**src/rtl/dmem_port_arbiter.sv**
```systemverilog
// dmem_port_arbiter
//   Shares the single request port of the cached data memory between the
//   MIPSCORE data port (requester C, stall-based) and a loader/DMA engine
//   (requester L, req/ack handshake). C has fixed priority; L is guaranteed
//   the port after being passed over MAX_WAIT times. A transaction owns the
//   memory port until the memory drops its stall.
//
// Ports
//   i_clk, i_rst            clock, synchronous active-high reset
//   i_c_ren/i_c_wen/
//   i_c_addr/i_c_data       CPU request (read enable, byte write enables)
//   o_c_data, o_c_stall     CPU read data (from memory) and stall
//   i_l_req/i_l_wen/
//   i_l_addr/i_l_data       loader request, held until o_l_ack; wen=0 is a read
//   o_l_ack, o_l_data       registered one-cycle completion pulse and read data
//   o_m_ren/o_m_wen/
//   o_m_addr/o_m_data       request forwarded to the cached memory
//   i_m_data, i_m_stall     response from the cached memory
module dmem_port_arbiter #(
    parameter int ADDR_W   = 32,
    parameter int MAX_WAIT = 8
) (
    input  logic              i_clk,
    input  logic              i_rst,
    input  logic              i_c_ren,
    input  logic [3:0]        i_c_wen,
    input  logic [ADDR_W-1:0] i_c_addr,
    input  logic [31:0]       i_c_data,
    output logic [31:0]       o_c_data,
    output logic              o_c_stall,
    input  logic              i_l_req,
    input  logic [3:0]        i_l_wen,
    input  logic [ADDR_W-1:0] i_l_addr,
    input  logic [31:0]       i_l_data,
    output logic              o_l_ack,
    output logic [31:0]       o_l_data,
    output logic              o_m_ren,
    output logic [3:0]        o_m_wen,
    output logic [ADDR_W-1:0] o_m_addr,
    output logic [31:0]       o_m_data,
    input  logic [31:0]       i_m_data,
    input  logic              i_m_stall
);

    typedef enum logic [1:0] {
        ST_IDLE   = 2'd0,
        ST_BUSY_C = 2'd1,
        ST_BUSY_L = 2'd2
    } state_t;

    localparam logic [7:0] MAX_WAIT_C = 8'(MAX_WAIT);

    state_t      state_r;
    logic [7:0]  wait_r;
    logic        l_ack_r;
    logic [31:0] l_data_r;

    logic c_act_s;
    logic l_act_s;
    logic own_c_s;
    logic own_l_s;
    logic l_done_s;

    // Request qualification; the loader is masked during its ack cycle so a
    // still-held request is not issued a second time.
    always_comb begin
        c_act_s = i_c_ren | (|i_c_wen);
        l_act_s = i_l_req & ~l_ack_r;
    end

    // Owner selection: arbitrate in IDLE, hold the owner while busy.
    always_comb begin
        own_c_s = 1'b0;
        own_l_s = 1'b0;
        case (state_r)
            ST_IDLE: begin
                if (l_act_s && (!c_act_s || (wait_r == MAX_WAIT_C))) begin
                    own_l_s = 1'b1;
                end else if (c_act_s) begin
                    own_c_s = 1'b1;
                end else begin
                    own_c_s = 1'b0;
                    own_l_s = 1'b0;
                end
            end
            ST_BUSY_C: own_c_s = 1'b1;
            ST_BUSY_L: own_l_s = 1'b1;
            default: begin
                own_c_s = 1'b0;
                own_l_s = 1'b0;
            end
        endcase
    end

    // Loader completes on any owned cycle in which the memory is not stalling.
    always_comb begin
        l_done_s = own_l_s & ~i_m_stall;
    end

    // Memory port mux; the port is quiet while reset is held.
    always_comb begin
        o_m_ren  = 1'b0;
        o_m_wen  = 4'b0000;
        o_m_addr = '0;
        o_m_data = 32'h0000_0000;
        if (i_rst) begin
            o_m_ren  = 1'b0;
        end else if (own_c_s) begin
            o_m_ren  = i_c_ren;
            o_m_wen  = i_c_wen;
            o_m_addr = i_c_addr;
            o_m_data = i_c_data;
        end else if (own_l_s) begin
            o_m_ren  = (i_l_wen == 4'b0000);
            o_m_wen  = i_l_wen;
            o_m_addr = i_l_addr;
            o_m_data = i_l_data;
        end else begin
            o_m_ren  = 1'b0;
        end
    end

    // CPU side: stall whenever C wants the port but does not complete now.
    always_comb begin
        o_c_data  = i_m_data;
        o_c_stall = ~i_rst & c_act_s & (~own_c_s | i_m_stall);
        o_l_ack   = l_ack_r;
        o_l_data  = l_data_r;
    end

    // FSM, starvation counter and registered loader response.
    always_ff @(posedge i_clk) begin
        if (i_rst) begin
            state_r  <= ST_IDLE;
            wait_r   <= 8'd0;
            l_ack_r  <= 1'b0;
            l_data_r <= 32'h0000_0000;
        end else begin
            l_ack_r <= l_done_s;
            if (l_done_s) begin
                l_data_r <= i_m_data;
            end

            // L being served resets its debt; C beating a waiting L adds to it.
            if (own_l_s) begin
                wait_r <= 8'd0;
            end else if ((state_r == ST_IDLE) && l_act_s && own_c_s && (wait_r < MAX_WAIT_C)) begin
                wait_r <= wait_r + 8'd1;
            end

            case (state_r)
                ST_IDLE: begin
                    if (own_l_s && i_m_stall) begin
                        state_r <= ST_BUSY_L;
                    end else if (own_c_s && i_m_stall) begin
                        state_r <= ST_BUSY_C;
                    end
                end
                ST_BUSY_C: begin
                    if (!i_m_stall) begin
                        state_r <= ST_IDLE;
                    end
                end
                ST_BUSY_L: begin
                    if (!i_m_stall) begin
                        state_r <= ST_IDLE;
                    end
                end
                default: state_r <= ST_IDLE;
            endcase
        end
    end

endmodule

```
**config.mk**
```make
export PLATFORM = asap7
export DESIGN_NAME = dmem_port_arbiter
export DESIGN_NICKNAME = d
export VERILOG_FILES = /design/src/rtl/dmem_port_arbiter.sv
export SDC_FILE = /design/constraint.sdc
export NUM_CORES = 1
export LEC_CHECK = 0
export CAP_MARGIN = 20
export CORE_UTILIZATION = 45
export CORNER = BC
export DETAILED_ROUTE_END_ITERATION = 10
export DONT_BUFFER_PORTS = 1
export SLEW_MARGIN = 20
export SYNTH_ARGS = -nofsm -noshare
export SYNTH_HDL_FRONTEND = slang
export SYNTH_SLANG_ARGS = --single-unit
```
**constraint.sdc**
```tcl
# times in ps, capacitances in fF
create_clock -name i_clk -period 440 [get_ports i_clk]
set_clock_uncertainty 20 [all_clocks]
set_input_delay 0 -clock i_clk [delete_from_list [all_inputs] [get_ports i_clk]]
set_output_delay 0 -clock i_clk [all_outputs]
set_load 5 [all_outputs]
```
==> results.cfg, run 1 <==
[timing]
setup-violations-final = 0
whs_ps = -0.446
max_slew_margin_pct = 44.8
slew_violations = 0
rsz0062_at_grt = no
fin_crit_sh_pct = 74.9
hold_violations = 2
worst_pin_slew_ps = 177
fmax_mhz = 3030
finalSetupTns_ps = 0
layout_min_cycle_time_ps = 330

[worst_setup_path]
cp.arrival_ps = 310
end_kind = output port
cp_num_buf_inv = 0
cp-start-kind = flop
cp_common_cell = AND2x2
path_cells = AND2x2, AND2x2, AO21x2, AND3x4, AO22x1
worstPathMaxFanout = 66
reg2reg_slack_ps = 153
max_stage_delay_ps = 62
cp_data_required_time_ps = 420
critical_path.slowest_cell = AND3x4
crit_family = compound AO/OA/AOI/OAI gates
crit_type = reg -> out

[yosys]
yosysTopAreaCellShare_pct = 30.7
synth.net_count = 496
synth_cell_types = 28
async_reset_ff_share_pct = 0
postSynthAreaPerCell_um2 = 0.126
netlist_area_um2 = 40.8
seq_area_frac_synth_pct = 30.7
ys_warn_count = 1
ys.flop_type = DFFHQNx1
synthTopCellsByArea = DFFHQNx1 31%, AO22x2 14%, OA211x2 9.7%, BUFx2 8.4%, AO22x1 8.4%
yosysTopAreaCell = DFFHQNx1
syn_inst = 323
synth-seq-cells = 43

[final_layout]
fin_area_um2 = 51.4
filler_cell_count = 393
syn2layout_area_growth_pct = 25.9
final_core_util_pct = 59.2
regArea_um2 = 12.5
layout-drive-gt1-share_pct = 61.8
fin_nets = 628
insertedDiodeCount = 0
multi_input_area_um2 = 20.7

[clock_tree]
cts_resized = 0
cts_tree = done
cts_buffers = 5
clkLatencyLatePin_ps = 41
cts_sinks = 43
clock-root-buffer = BUFx2
ctsHoldBuffers = 102
path_clk_slew_ps = 27
cts_setup_buffers = 0
clk_path_buf_depth = 2
h-tree-depth = 2

[place]
dp_hpwl_um = 987
post_dp_cell_area_um2 = 37.0
portBuffers = 0
gp_congestion = 0.607

[drt]
drc = 0
antenna_left = 0
vias = 3911
vias_per_cell = 7.46
first_pass_iters = 4
drt_iter0_markers = 53
routed_wl_um = 1470
wl_per_cell_um = 2.80

[floorplanning]
initial_core_util_pct = 47.1
row_count = 34
fp.dieW_um = 11.5
io_pins = 308
dieArea_um2 = 133
coreArea_um2 = 86.8
fp.dieH_um = 11.5

[power]
power_density_nw_per_um2 = 6680
pwr-share-comb_pct = 30.7
switching_share_pct = 33.4
p_leak_nw = 31.3
ir_drop_mv = 1.81
p_int_w = 0.000229
pwr-share-seq_pct = 43.9
clkPwrFrac_pct = 25.4
power_switching_w = 0.000115

[grt]
grt_pass1_wl_um = 1940
gr-usage-all-layers_pct = 11.5
grt_max_degree = 67
grt_pass1_vias = 3347
grt_overflow = 0

[run_status]
violations = negative hold slack
outcome = finished with violations

[job]
drv_cap = 0

[hold_path]
hp-class = in -> out
power groups by stage:
stage | clock network, W | logic, W | registers [W]
final | 0.0000874 | 0.000105 | 0.000151
after global routing | 0.0000930 | 0.000109 | 0.000151
after CTS | 0.0000885 | 0.0000884 | 0.000151
after detailed placement | 0 | 0.0000619 | 0.000157
after global placement | 0 | 0.0000617 | 0.000157
after floorplan | 0 | 0.0000809 | 0.000156
Yosys cell counts, types with 6 or more instances:
master    instances
INVx1            41
OA211x2          34
AO22x2           40
NOR2x1            6
AND2x2            7
AO22x1           26
DFFHQNx1         43
AO21x1           34
BUFx2            47
BUFx6f            7
routing by layer:
layer	vias up	track usage, %	part of all wire (%)	wire, um
M3	466	19.9	40	580
M5	4	7.76	12	182
M2	1858	20.2	29	426
M1	1404	-	-	-
M4	179	9.92	19	277
M6	0	0	0	0
M7	-	0	0	0
worst reg2reg max path, stage delays in order, from the launching register on:
cell      delay, ps
DFFHQNx1         46
AND2x2           21
AND2x2           18
AO21x2           55
NAND2x2          68
OA211x2          40
BUFx2            14
path summary, 6_finish.rpt:
check,start,end,cells past startpoint
setup reg to reg,o_l_ack$_SDFF_PP0_,o_l_data[19]$_SDFFE_PP0P_,6
setup / recovery,o_l_ack$_SDFF_PP0_,o_m_data[9],5
hold reg to reg,wait_r[4]$_SDFFE_PP0P_,wait_r[4]$_SDFFE_PP0P_,1
hold / removal,i_l_addr[30],o_m_addr[30],1
cells by family (layout without fill, tap and decap cells):
| kind of cell | after synthesis | after routing | share of synthesized area [%] |
|---|---|---|---|
| flops | 43 | 43 | 30.7 |
| buf+inv | 103 | 236 | 18.6 |
| xor+xnor | 1 | 1 | 0.393 |
| simple gates | 31 | 31 | 7.43 |
| compound gates | 145 | 145 | 42.8 |
layout make-up:
type | instances | share of cell area, %
clock inverters | 1 | 0.142
repair buffers | 186 | 26.4
well taps | 68 | 3.86
inverters | 42 | 3.60
multi-input cells | 177 | 40.2
flip-flops and latches | 43 | 24.4
clock buffers | 7 | 1.39
state kept, by name, indices dropped and copies added (netlist names):
| name | flops |
|---|---|
| wait_r | 8 |
| state_r | 2 |
| o_l_ack | 1 |
| o_l_data | 32 |
layout by cell type, fill, tap and decap left out, drive strengths merged:
cell    Yosys  final
DFFHQN     43     43
NOR2        6      6
OR5         1      1
AO21       35     35
AO22       66     66
OA211      34     34
AND4        3      3
AO32        3      3
OAI21       1      1
OA21        2      2
OR4         3      3
INV        42     43
AOI211      1      1
AND2        7      7
BUF        61    193
NAND2       5      5
AOI21       3      3
XOR2        1      1
AND3        5      5
AND5        1      1
metrics by stage:
stage	hold slack, ps	cells	worst slack, ps	total power [W]
4_1_cts	-21.9	440	112	0.000327
5_1_grt	0.365	524	99.0	0.000352
6_report	-0.446	524	110	0.000343
3_5_place_dp	-19.9	330	158	0.000218
2_1_floorplan	-19.9	323	237	0.000237
3_3_place_gp	-19.9	330	162	0.000218
(Power assumes the default switching activity.)
==> inputs of run 2 (changes only) <==
==> constraint.sdc (replaced) <==
# times in ps, capacitances in fF
create_clock -name i_clk -period 280 [get_ports i_clk]
set_clock_uncertainty 20 [all_clocks]
set_input_delay 0 -clock i_clk [delete_from_list [all_inputs] [get_ports i_clk]]
set_output_delay 0 -clock i_clk [all_outputs]
set_load 5 [all_outputs]
==> results.cfg, run 2 (same netlist as run 1, synthesis figures left out) <==
[run_status]
outcome = finished with violations
violations = negative hold slack

[grt]
grt_pass1_vias = 3358
grt_pass1_wl_um = 1960
grt_max_degree = 53
gr-usage-all-layers_pct = 11.7
grt_overflow = 0

[job]
drv_cap = 0

[worst_setup_path]
crit_type = reg -> out
reg2reg_slack_ps = 25
crit_family = compound AO/OA/AOI/OAI gates
cp_num_buf_inv = 1
worstPathMaxFanout = 52
cp.arrival_ps = 254
end_kind = output port
cp_data_required_time_ps = 260
cp-start-kind = flop
path_cells = AND4x1, AND2x2, AOI21x1, OA211x2, BUFx10, AO22x2
max_stage_delay_ps = 45
critical_path.slowest_cell = DFFHQNx1

[place]
post_dp_cell_area_um2 = 37.5
portBuffers = 0
dp_hpwl_um = 1010
dp.cells = 335
gp_congestion = 0.601

[final_layout]
fin_area_um2 = 54.1
insertedDiodeCount = 0
syn2layout_area_growth_pct = 32.6
largest_reg_flops = 32
layout-drive-gt1-share_pct = 68.4
layout_commonest_cell = BUFx2
stdcell_count = 552
layout_common_cells = 208 x BUFx2, 61 x AO22x2, 43 x DFFHQNx1, 41 x INVx1
fin_nets = 656

[drt]
antenna_left = 0
vias_per_cell = 7.64
drt_iter0_markers = 77
routed_wl_um = 1550
vias = 4215
drc = 0
wl_per_cell_um = 2.81
first_pass_iters = 4

[timing]
finalSetupTns_ps = 0
layout_min_cycle_time_ps = 274
rsz0062_at_grt = no
max_slew_margin_pct = 70.0
fmax_mhz = 3650
whs_ps = -0.948
worst_pin_slew_ps = 96.1
fin_crit_sh_pct = 97.7
setup-violations-final = 0
slew_violations = 0
hold_violations = 9

[hold_path]
hp-class = in -> out

[clock_tree]
cts_buffers = 5
clock-root-buffer = BUFx2
cts_tree = done
clk_path_buf_depth = 2
path_clk_slew_ps = 28
h-tree-depth = 2
cts_sinks = 43
clkLatencyLatePin_ps = 40

[floorplanning]
initial_core_util_pct = 47.1
coreArea_um2 = 86.8
dieArea_um2 = 133
fp.dieW_um = 11.5
row_count = 34
fp.dieH_um = 11.5
io_pins = 308

[power]
p_leak_nw = 33.7
ir_drop_mv = 3.01
power_density_nw_per_um2 = 10200
[run 2: changes by cell type in the layout (fill, tap and decap cells not counted)]
cell	change
AND3x4	+1
AO22x1	-21
BUFx2	+17
BUFx10	+1
AO22x2	+21
BUFx3	+9
[run 2: through the flow]
stage | setup slack, ps | power, W | utilization [%]
after floorplan | 76.9 | 0.000372 | -
after global placement | 48.3 | 0.000344 | 43.3
after detailed placement | 44.2 | 0.000345 | 43.3
after CTS | 0.235 | 0.000515 | 52.9
after global routing | 0.0811 | 0.000566 | 62.4
final | 6.30 | 0.000553 | 62.4
[run 2: what timing repair did]
action / CTS / global route
hold buffers: 102 / 101
setup endpoints to repair: 20 / 66
hold endpoints to repair: 114 / 107
gates resized for setup: 1 / 22
cloned: 1 / 0
setup buffers: 0 / 5
pin swaps: 0 / 1
[run 2: path summary, 6_finish.rpt]
kind,cells after the start,start,endpoint
worst max-delay path,6,wait_r[7]$_SDFFE_PP0P_,o_m_data[9]
worst min-delay path,1,i_l_addr[28],o_m_addr[28]
worst max register to register,8,o_l_ack$_SDFF_PP0_,o_l_data[12]$_SDFFE_PP0P_
worst min register to register,1,wait_r[4]$_SDFFE_PP0P_,wait_r[4]$_SDFFE_PP0P_
[run 2: area by class of cell]
| type | count | area (um^2) |
|---|---|---|
| fillers | 367 | 32.6 |
| clock inverters | 1 | 0.0729 |
| repair buffers | 213 | 15.8 |
| inverters | 42 | 1.85 |
| clock buffers | 7 | 0.714 |
| well taps | 68 | 1.98 |
| flip-flops and latches | 43 | 12.5 |
| multi-input cells | 178 | 21.2 |
[run 2: worst reg2reg max path: stages, from the launching register on]
cell and delay [ps]:
DFFHQNx1 46, NAND2x1 13, BUFx2 15, OAI21x1 6, BUFx2 15, AO21x2 30
NAND2x2 43, OA211x2 47, BUFx2 14
[run 2: metal layers]
layer | up-vias | routed length (um) | global-route usage, %
M4 | 183 | 298 | 10.5
M5 | 2 | 185 | 8.07
M1 | 1462 | - | -
M7 | - | 0 | 0
M6 | 0 | 0 | 0
M2 | 2052 | 424 | 20.3
M3 | 516 | 643 | 19.7
[run 2: report_power, final]
part	internal [W]	switching (W)	total (W)	leakage (nW)
registers	0.000234	0.00000289	0.000237	7.08
logic	0.0000761	0.000104	0.000180	26.1
clock network	0.0000591	0.0000773	0.000136	0.582
